[config.mk]
export PLATFORM = ihp-sg13g2
export DESIGN_NAME = event_timer_sched
export DESIGN_NICKNAME = d
export VERILOG_FILES = /design/src/rtl/event_timer_sched.sv
export SDC_FILE = /design/constraint.sdc
export NUM_CORES = 1
export LEC_CHECK = 0
export BUFFER_PORTS_ARGS = -buffer_cell sg13g2_buf_2
export CORE_MARGIN = 35
export CORE_UTILIZATION = 55
export CTS_CLUSTER_SIZE = 6
export DETAILED_ROUTE_END_ITERATION = 12
export GPL_TIMING_DRIVEN = 0
export MAX_ROUTING_LAYER = Metal4
export PLACE_DENSITY = 0.84
export SYNTH_ARGS = -nofsm -noshare
export SYNTH_HDL_FRONTEND = slang
export SYNTH_SLANG_ARGS = --single-unit
[constraint.sdc]
create_clock -name clk -period 2.7 [get_ports clk]
set_clock_uncertainty 0.05 [all_clocks]
set_input_delay 0.135 -clock clk [delete_from_list [all_inputs] [get_ports clk]]
set_output_delay 0.135 -clock clk [all_outputs]
set_load 0.02 [all_outputs]
[src/rtl/event_timer_sched.sv]
// event_timer_sched: shared prescaler producing a TICK_HZ timebase plus four
// independent event channels that count down in ticks and pulse on expiry.
//
// Ports:
//   clk       system clock, all logic on posedge
//   rst       synchronous active-high reset
//   enable    high: prescaler and channels advance; low: counters hold
//   start     per-channel start/restart request
//   stop      per-channel stop request (wins over start and tick)
//   periodic  per-channel mode latched at start (1 = auto-reload)
//   period    per-channel period in ticks, channel i at [i*CNT_W +: CNT_W]
//   tick      one-cycle pulse every DIV cycles
//   busy      per-channel, high while in RUN
//   expired   per-channel one-cycle expiry pulse
module event_timer_sched #(
  parameter int unsigned CLK_FREQ = 16_000_000,
  parameter int unsigned TICK_HZ  = 1000,
  parameter int unsigned CNT_W    = 16
) (
  input  logic               clk,
  input  logic               rst,
  input  logic               enable,
  input  logic [3:0]         start,
  input  logic [3:0]         stop,
  input  logic [3:0]         periodic,
  input  logic [4*CNT_W-1:0] period,
  output logic               tick,
  output logic [3:0]         busy,
  output logic [3:0]         expired
);

  // DIV must be at least 2 for the prescaler to make sense.
  localparam int unsigned DIV = CLK_FREQ / TICK_HZ;
  localparam int unsigned PW  = (DIV > 1) ? $clog2(DIV) : 1;

  localparam logic [PW-1:0]    PrescMax = PW'(DIV - 1);
  localparam logic [PW-1:0]    PrescOne = PW'(1);
  localparam logic [CNT_W-1:0] RemOne   = CNT_W'(1);

  typedef enum logic {StIdle, StRun} state_e;

  // Prescaler and tick
  logic [PW-1:0] presc_q, presc_d;
  logic          tick_q, tick_d;

  always_comb begin
    presc_d = presc_q;
    tick_d  = 1'b0;
    if (enable) begin
      if (presc_q == PrescMax) begin
        presc_d = '0;
        tick_d  = 1'b1;
      end else begin
        presc_d = presc_q + PrescOne;
      end
    end
  end

  always_ff @(posedge clk) begin
    if (rst) begin
      presc_q <= '0;
      tick_q  <= 1'b0;
    end else begin
      presc_q <= presc_d;
      tick_q  <= tick_d;
    end
  end

  assign tick = tick_q;

  // Channels
  state_e           state_q [4];
  state_e           state_d [4];
  logic [CNT_W-1:0] rem_q   [4];
  logic [CNT_W-1:0] rem_d   [4];
  logic [CNT_W-1:0] per_q   [4];
  logic [CNT_W-1:0] per_d   [4];
  logic [3:0]       mode_q, mode_d;
  logic [3:0]       exp_q, exp_d;

  // A tick pulse that lands while enable has dropped must not decrement.
  logic ch_tick;
  assign ch_tick = tick_q & enable;

  always_comb begin
    state_d = state_q;
    rem_d   = rem_q;
    per_d   = per_q;
    mode_d  = mode_q;
    exp_d   = '0;
    for (int i = 0; i < 4; i++) begin
      if (stop[i]) begin
        state_d[i] = StIdle;
        rem_d[i]   = '0;
      end else if (start[i]) begin
        if (period[i*CNT_W +: CNT_W] == '0) begin
          // Zero period expires immediately and never runs.
          state_d[i] = StIdle;
          rem_d[i]   = '0;
          exp_d[i]   = 1'b1;
        end else begin
          state_d[i] = StRun;
          rem_d[i]   = period[i*CNT_W +: CNT_W];
          per_d[i]   = period[i*CNT_W +: CNT_W];
          mode_d[i]  = periodic[i];
        end
      end else if (state_q[i] == StRun && ch_tick) begin
        if (rem_q[i] > RemOne) begin
          rem_d[i] = rem_q[i] - RemOne;
        end else begin
          exp_d[i] = 1'b1;
          if (mode_q[i]) begin
            rem_d[i] = per_q[i];
          end else begin
            state_d[i] = StIdle;
            rem_d[i]   = '0;
          end
        end
      end
    end
  end

  always_ff @(posedge clk) begin
    if (rst) begin
      for (int i = 0; i < 4; i++) begin
        state_q[i] <= StIdle;
        rem_q[i]   <= '0;
        per_q[i]   <= '0;
      end
      mode_q <= '0;
      exp_q  <= '0;
    end else begin
      for (int i = 0; i < 4; i++) begin
        state_q[i] <= state_d[i];
        rem_q[i]   <= rem_d[i];
        per_q[i]   <= per_d[i];
      end
      mode_q <= mode_d;
      exp_q  <= exp_d;
    end
  end

  always_comb begin
    busy = '0;
    for (int i = 0; i < 4; i++) begin
      busy[i] = (state_q[i] == StRun);
    end
  end

  assign expired = exp_q;

endmodule

# Word-level counts from Yosys, hierarchy flattened
# Index checks and enable logic that the tools add are counted.
[totals] reg_bits=155 in_bits=79 wordCells=133
[classes] add_sub_neg=5 order_cmp=4 n_eq_ne=9 mux=58 n_bitwise=10 n_reduce_logical=25
[ops] cell="16-bit 2-to-1 mux" n=20
[ops] cell="16-bit by 1-bit greater-than comparator with 1-bit output (second input constant)" n=4
[ops] cell="16-bit logical NOT" n=4
[ops] cell="16-bit by 1-bit subtractor with 16-bit output (second input constant)" n=4
[ops] cell="1-bit 2-to-1 mux" n=37
[ops] cell="3-bit AND reduction" n=8
[ops] cell="2-bit != test (second input constant)" n=8
[ops] cell="14-bit by 1-bit adder with 14-bit output (second input constant)" n=1
[ops] cell="14-bit equality test (second input constant)" n=1
[ops] cell="14-bit 2-to-1 mux" n=1
[ops] cell="2-bit OR reduction" n=5
[ops] cell="1-bit inverter" n=9
[ops] cell="2-bit nonzero test" n=4
[ops] cell="1-bit logical AND" n=4
[ops] cell="1-bit AND" n=1

# Longest topological paths before layout
# Gate-level depths: netlist (run 1).
[logic_depth] ltp_word=4 depth_mapped=9 depth_no_buf=5

# Least setup slack after synthesis (run 1)
# Ideal clock, no wire load.
[synth_timing] kind="register to register" start="register rem_q[20] (netlist bit)" end="register rem_q[24] (netlist bit)" setup_time_ns=0.125 arrival_ns=1.210 required_time_ns=2.525 path_slack_ns=1.315 path_stages_with_launch=8 path_buffers=2 synth_period_minus_slack_ns=1.385 cell_sequence="dfrbpq_1 -> buf_16 -> nor4_2 -> and4_1 -> buf_8 -> mux2_1 -> or3_1 -> a21oi_1"
[synth_between] elab_chain_cells=4
[synth_rtl] element="start: declaration" line="74" rtl="logic [CNT_W-1:0] rem_q [4];"
[synth_rtl] element="start signal: indexed assignment" line="135" rtl="rem_q[i] <= rem_d[i];"
[synth_rtl] element="16-bit by 1-bit subtractor with 16-bit output or 16-bit by 1-bit greater-than comparator with 1-bit output (tied branches)" line="109, 108"
[synth_rtl] element="16-bit 2-to-1 mux *" line="108" rtl="if (rem_q[i] > RemOne) begin"
[synth_rtl] element="16-bit 2-to-1 mux *" line="107" rtl="end else if (state_q[i] == StRun && ch_tick) begin"
[synth_rtl] element="16-bit 2-to-1 mux *" line="95" rtl="end else if (start[i]) begin"
# Every way passes the cells marked *; elsewhere a longest branch is shown, timed or not. The select of a mux whose other input is x is not followed.
# A chain may end at the register's enable or synchronous reset.

# Final worst setup path (run 1)
[layout_timing] start="input port period[32]" end="register per_q[31] (netlist bit)"
[layout_between] elab_chain_cells=3
[layout_rtl] element="start: declaration" line="26" rtl="input logic [4*CNT_W-1:0] period,"
[layout_rtl] element="16-bit logical NOT" line="96" rtl="if (period[i*CNT_W +: CNT_W] == '0) begin"
[layout_rtl] element="1-bit inverter (no source line)"
[layout_rtl] element="3-bit AND reduction (no source line)"
[layout_rtl] element="end signal: indexed assignment" line="136" rtl="per_q[i] <= per_d[i];"
[layout_rtl] element="end: declaration" line="76" rtl="logic [CNT_W-1:0] per_q [4];"
# No other way between the ends.

==> results of run 1 <==
==> registers in the layout, indices dropped and copies added (netlist names) <==
register / flops
busy: 4
expired: 4
presc_q: 14
rem_q: 64
tick: 1
per_q: 64
mode_q: 4
==> worst min-delay path by stage <==
stage	endpoint	startpoint
2_1_floorplan	rem_q[51]$_SDFFE_PP0P_	period[3]
3_3_place_gp	rem_q[54]$_SDFFE_PP0P_	per_q[54]$_SDFFE_PP0P_
3_5_place_dp	rem_q[51]$_SDFFE_PP0P_	period[3]
4_1_cts	rem_q[16]$_SDFFE_PP0P_	stop[2]
5_1_grt	rem_q[47]$_SDFFE_PP0P_	stop[1]
6_report	rem_q[47]$_SDFFE_PP0P_	stop[1]
==> stage by stage <==
stage | utilization, % | power [W]
final | 72.2 | 0.00655
after global routing | 72.2 | 0.00673
after CTS | 72.2 | 0.00653
after detailed placement | 63.5 | 0.00393
after global placement | 62.2 | 0.00389
after floorplan | - | 0.00372
==> cells by family (layout without fill, tap and decap cells) <==
kind of cell	Yosys count	count (layout)	synth area share, %
simple gates	461	461	25.7
other cells	1	155	0.0420
xor+xnor	29	29	2.44
buf+inv	135	399	6.48
compound gates	233	233	13.5
flops	155	155	44.0
mux	75	75	7.88
==> layout by cell type, fill, tap and decap left out, drive strengths merged, types with 27 or more instances in the layout <==
master         n
a21oi         83
a221oi        29
buf          303
dfrbpq       155
dlygate4sd3   69
inv           27
mux2          75
nand2         44
nand3         47
nor2          68
nor2b         80
nor3          45
nor4          47
o21ai         97
tiehi        155
==> routing by layer <==
metal	vias to the layer above	track usage [%]
Metal1	4693	-
Metal2	4419	22.8
Metal3	616	13.9
Metal4	0	0.709
Metal5	-	-
==> power by group through the flow <==
stage               combinational (W)  clock [W]  sequential (W)
CTS                          0.000713    0.00256         0.00326
detailed placement           0.000645          0         0.00328
global placement             0.000608          0         0.00328
finish                       0.000738    0.00255         0.00326
global route                 0.000794    0.00267         0.00326
floorplan                    0.000449          0         0.00327
==> final cells by class <==
cell class              instances  area (um^2)
plain buffers                 113         1000
clock buffers                  49         1500
clock inverters                 5         27.2
fillers                      1394         8580
inverters                      22          120
multi-input cells             798         8550
flip-flops and latches        155         7590
tie cells                     155         1120
repair buffers                210         2300
==> worst reg2reg max path, stage by stage, from the launching register on <==
cell and delay, ps:
dfrbpq_1 160, buf_2 110, nor4_1 350, and4_1 260, buf_8 80, buf_1 190
buf_8 140, buf_1 180, nand4_1 160, a22oi_1 100, nor2_1 50
==> synth_stat cells (5+ instances only) <==
library cell | number | area, um^2
mux2_1 | 75 | 1360
nor2b_1 | 80 | 726
nor4_2 | 5 | 109
xor2_1 | 11 | 160
a21o_1 | 9 | 114
o21ai_1 | 97 | 880
buf_2 | 23 | 209
buf_1 | 79 | 573
inv_1 | 22 | 120
dfrbpq_1 | 155 | 7590
or3_1 | 7 | 88.9
nand3b_1 | 11 | 140
nand2b_1 | 8 | 72.6
a221oi_1 | 29 | 421
xnor2_1 | 18 | 261
or2_1 | 13 | 118
nand3_1 | 47 | 426
and4_1 | 10 | 145
nor4_1 | 42 | 457
nand4_1 | 24 | 261
buf_4 | 7 | 102
a22oi_1 | 15 | 163
a21oi_1 | 83 | 753
and2_1 | 23 | 209
nor3_1 | 44 | 399
nand2_1 | 44 | 319
nor2_1 | 65 | 472
or4_1 | 8 | 116
and3_1 | 26 | 330
==> timing repair <==
action	in CTS	in global routing
endpoints found under the hold margin	117	0
setup buffers	0	0
hold buffers	69	0
==> metrics.cfg, run 1 <==
[cts]
clkTransAtPathRegs_ps=30
cts-root-buf=buf_8
cts_tree=built
cts.sinks=155
clk_path_buf_depth=3
htree_levels=5
cts_buffers=49
ctsResizeCount=0
clkLatencyLatePin_ps=370

[critical_path]
crit_chain=dlygate4sd3_1, buf_2, nor4_1, nand4_1, nand3b_1, buf_2, buf_2, buf_1, mux2_1, nor2b_1
arrival_ps=2200
cp_slowest_cell=dlygate4sd3_1
worst_setup_path_start_kind=input port
required_ps=2890
crit_start=period[32]
timing.rr.end=busy[2]$_SDFFE_PP0P_
crit_path_end_kind=register
cp_top_family=buffers and inverters
crit_fanout=8
cp_num_buf_inv=5
rr_startpoint=rem_q[18]$_SDFFE_PP0P_
path_class=input port to register
crit_path_end=per_q[31]$_SDFFE_PP0P_
reg2reg_slack_ps=750
path_common_cell=buf_2
r2r_cells=10
cp_num_cells=10
crit_path_max_incr_delay_ps=370

[sta]
slew_headroom_pct=83.8
drv_fanout=1
fin_tns_setup_ps=0
rsz0062_at_grt=false
setup_ws_ps=699
hold_viol=0
period_share_pct=74.1
min_period_ps=2000
timing.fmax_mhz=500
tightest_slew_ps=407
hold_slack_ps=47.2
drv_slew=0
setup_viol=0

[synthesis]
synth_cell_type_count=34
syn_area_per_cell_um2=15.9
synth_warnings=1
netlist_instances=1089
synth_seq_cells=155
synthesis.area_um2=17300
synth_flop_cell=dfrbpq_1
ys_seq_area_share_pct=44.0

[routing]
wl_metal3_um=18500
dr.max_layer_used=Metal4
drc=0
totalWireLength_um=42900
vias=9728
wirelength_metal2_um=20700
avgRoutedWirePerCell_um=28.5
drt_iter0_markers=711
wl_metal4_um=3820
via_per_inst=6.46
antenna_left=0
firstDrtPassIters=5

[cells_and_area]
num_antenna_cells=0
nets=1583
final_area_um2=22200
drive_gt1_share_pct=11.6
finalNonFillerCells=1507
area_growth_pct=28.7

[hold_path]
worstHoldPathCells=4
min_path_type=input port to register

[place]
dp.cells=1384
gp_congestion=0.635
place_hpwl_um=31600
dpl_cell_area_um2=19600
dp_slack_ps=739
port_buffers=83

[die]
well_tap_count=0
initial_core_util_pct=56.1
fp.dieH_um=247
placementRows=46
coreArea_um2=30800
die-area_um2=61100
ios=88
die_x_um=247

[pwr]
switching_share_pct=18.7
power_frac_clock_pct=38.9
power.internal_w=0.00532
powerDensity_nw_per_um2=295
p_switching_w=0.00122
leakagePower_nw=690
power_frac_comb_pct=11.3
p_seq_share_pct=49.8
vdd_drop_max_v=0.00651

[run_status]
status=finished, violations left
violations=max-fanout violations

[grt]
grt_max_degree=17
gr-usage-all-layers_pct=12.6
overflow=0
grt_pass1_vias=9629
grt_pass1_wl_um=66500
antenna_found_initial=0

[job]
maxCapViolCount=0

(Power assumes the default switching activity.)
==> inputs of run 2 (changes only) <==
- ABC_AREA: unset -> 1
- CORE_UTILIZATION: 55 -> 54
- PLACE_DENSITY: 0.84 -> 0.86
- clock period: 2.7 -> 1.8 ns (I/O delays scaled with it)
==> run 2 against run 1 <==
Against the previous run: the run still ends with max-fanout violations unresolved; final area down 4.0%; worst hold slack worse by 24 ps; die area down 3.3%; core utilization up 0.42 points; non-clock buffer count down 46; clock-buffer cell count unchanged; via count down 2.2%; synthesized area down 6.3%; total power up 51%; critical path depth up 1; critical path type unchanged; largest cell class is now registers.
==> metrics.cfg, run 2 <==
[synthesis]
synth-compound-area-share_pct=22.3  ; +8.8 points
synthTopCellsByArea=dfrbpq_1 (47%), a21oi_1 (11%), o21ai_1 (8.4%)
synth_cell_type_count=32  ; -5.9%
syn_area_per_cell_um2=13.9  ; -12%
synthesis.area_um2=16200  ; -6.3%
netlist_instances=1165  ; +7.0%
synth_warnings=1  ; unchanged
synth_mux_area_share_pct=0  ; -7.9 points
synth_largest_area_cell=dfrbpq_1
synth_top_area_share_pct=46.9  ; +3.0 points
synth_seq_cells=155  ; unchanged
ys_seq_area_share_pct=46.9  ; +3.0 points
synth_flop_cell=dfrbpq_1
synth_common_cells=a21oi_1 (204), nand2_1 (158), dfrbpq_1 (155)
synth_most_common_cell=a21oi_1
synthSimpleGateAreaFrac_pct=21.3  ; -4.4 points
synth_comb_area_leader=compound AO/OA/AOI/OAI gates
synth-xor-area-share_pct=0.987  ; -1.5 points

[sta]
slew_headroom_pct=86.8  ; +3.0 points
min_period_ps=1670
drv_slew=0  ; unchanged
timing.fmax_mhz=598
setup_viol=0  ; unchanged
drv_fanout=1  ; unchanged
tightest_slew_ps=332  ; -75.1 ps
setup_ws_ps=128  ; -571 ps
fin_tns_setup_ps=0  ; unchanged
rsz0062_at_grt=false
hold_viol=0  ; unchanged
period_share_pct=92.9

[cells_and_area]
area_growth_pct=31.8
final_common_cell=a21oi_1
drive_gt1_share_pct=12.2  ; +0.61 points
layout_common_cells=a21oi_1 (204), nand2_1 (158), inv_1 (155), dfrbpq_1 (155), tiehi (155)
num_antenna_cells=0  ; unchanged
utilization_pct=72.6  ; +0.42 points
final_area_um2=21300  ; -4.0%
largestRegisters=per_q (64), rem_q (64), presc_q (14)
nFillCells=1321  ; -5.2%
nets=1671  ; +5.6%

[cts]
cts-root-buf=buf_8
clk_path_buf_depth=3  ; unchanged
clkLatencyLatePin_ps=370  ; about the same
htree_levels=5  ; unchanged
cts_tree=built
clkTransAtPathRegs_ps=30  ; about the same
cts_buffers=49  ; unchanged
cts.sinks=155  ; unchanged

[grt]
grt_pass1_wl_um=60700  ; -8.7%
grt_pass1_vias=9154  ; -4.9%
antenna_found_initial=0  ; unchanged
grt_max_degree=17  ; unchanged
gr-usage-all-layers_pct=12.1  ; -0.49 points
overflow=0  ; unchanged

[die]
well_tap_count=0  ; unchanged
die-area_um2=59100  ; -3.3%
fp.dieH_um=243  ; -1.7%
placementRows=45  ; -2.2%
initial_core_util_pct=55.1  ; -1.0 points
die_x_um=243  ; -1.7%
ios=88  ; unchanged
coreArea_um2=29400  ; -4.6%

[routing]
wl_metal4_um=3130  ; -18%
wl_metal3_um=16800  ; -8.9%
drc=0  ; unchanged
totalWireLength_um=39600  ; -7.7%
vias=9512  ; -2.2%
drt_iter0_markers=668  ; -6.0%
firstDrtPassIters=4  ; -1
via_per_inst=5.96  ; -7.6%
antenna_left=0  ; unchanged
wirelength_metal2_um=19700  ; -4.8%
avgRoutedWirePerCell_um=24.8  ; -13%

[place]
dp_slack_ps=81.8  ; -657 ps
place_hpwl_um=29100  ; -8.1%
dpl_cell_area_um2=18400  ; -5.7%
gp_congestion=0.672  ; +5.8%
port_buffers=84  ; +1.2%

[pwr]
power.internal_w=0.00794  ; +49%
p_seq_share_pct=50.0  ; +0.2 points
switching_share_pct=19.5  ; +0.83 points
total_power_w=0.00987  ; +51%
power_frac_clock_pct=38.9  ; about the same
leakagePower_nw=655  ; -5.0%
powerDensity_nw_per_um2=463  ; +57%
vdd_drop_max_v=0.0204  ; +210%
power_frac_comb_pct=11.1  ; -0.2 points
p_switching_w=0.00192  ; +57%

[run_status]
violations=max-fanout violations
status=finished, violations left

[hold_path]
min_path_type=input port to register

[critical_path]
required_ps=1990  ; -900 ps
crit_path_end_kind=register
crit_fanout=8  ; unchanged
arrival_ps=1860  ; -340 ps
worst_setup_path_start_kind=input port
path_class=input port to register

[job]
maxCapViolCount=0  ; unchanged

==> run 2: changes by cell type after synthesis, moves of 26 or more <==
| cell | delta |
|---|---|
| nor2b_1 | -73 |
| inv_1 | +128 |
| nand2_1 | +114 |
| mux2_1 | -75 |
| nor3_1 | -27 |
| a21oi_1 | +121 |
| buf_1 | -35 |
| o21ai_1 | +53 |
| and3_1 | -26 |
==> run 2: what timing repair did <==
action,4_1_cts,5_1_grt
endpoints found under the setup margin,0,13
hold buffers,81,0
gates resized for setup,0,1
setup buffers,0,5
endpoints found under the hold margin,143,0
==> run 2: layout make-up <==
type	instances	area [um^2]	area share (%)
buffer	55	503	2.36
clock buffer	49	1500	7.05
clock inverter	5	27.2	0.128
multi-input combinational	798	7220	33.8
sequential	155	7590	35.6
inverter	156	864	4.05
timing repair buffer	222	2500	11.7
tie	155	1120	5.27
==> run 2: per-layer routing <==
layer | part of all wire [%] | vias to the layer above | global-route usage (%)
Metal5 | 0 | - | -
Metal4 | 7.9 | 0 | 0.484
Metal3 | 42 | 539 | 13.2
Metal2 | 50 | 4247 | 22.2
Metal1 | - | 4726 | -
==> run 2: power by group through the flow <==
stage                     Clock, W  Sequential [W]  Combinational [W]
after global routing       0.00403         0.00494            0.00120
after floorplan                  0         0.00495           0.000639
after CTS                  0.00386         0.00493            0.00105
after detailed placement         0         0.00497           0.000935
after global placement           0         0.00496           0.000875
final                      0.00384         0.00494            0.00110
==> run 2: worst paths after layout <==
path,from,end,slack [ps],cells past startpoint
hold reg to reg,per_q[62]$_SDFFE_PP0P_,per_q[62]$_SDFFE_PP0P_,240,2
hold / removal,rst,presc_q[6]$_SDFFE_PP0P_,20,3
setup / recovery,period[40],per_q[22]$_SDFFE_PP0P_,130,11
setup reg to reg,rem_q[28]$_SDFFE_PP0P_,rem_q[18]$_SDFFE_PP0P_,140,10
==> run 2: critical path, cell delays in order <==
cell and delay [ps]:
dlygate4sd3_1 380, buf_2 90, nor4_1 300, nand4_1 180, nand2_1 100, nor2_1 50
buf_1 120, buf_1 140, buf_1 200, o21ai_1 140, a21oi_1 70
==> run 2: kinds of logic after synthesis <==
| kind of cell | count (synthesis) |
|---|---|
| AO/OA/AOI/OAI | 385 |
| XOR/XNOR | 11 |
| buffers and inverters | 211 |
| AND/OR/NAND/NOR | 402 |
| flip-flops | 155 |
| other | 1 |
==> run 2: per-stage QoR <==
stage          hold slack (ps)  cells
4_1_cts                   5.64   1590
3_5_place_dp               225   1455
3_3_place_gp               219   1403
6_report                  23.6   1595
5_1_grt                   17.4   1595
2_1_floorplan              140   1319
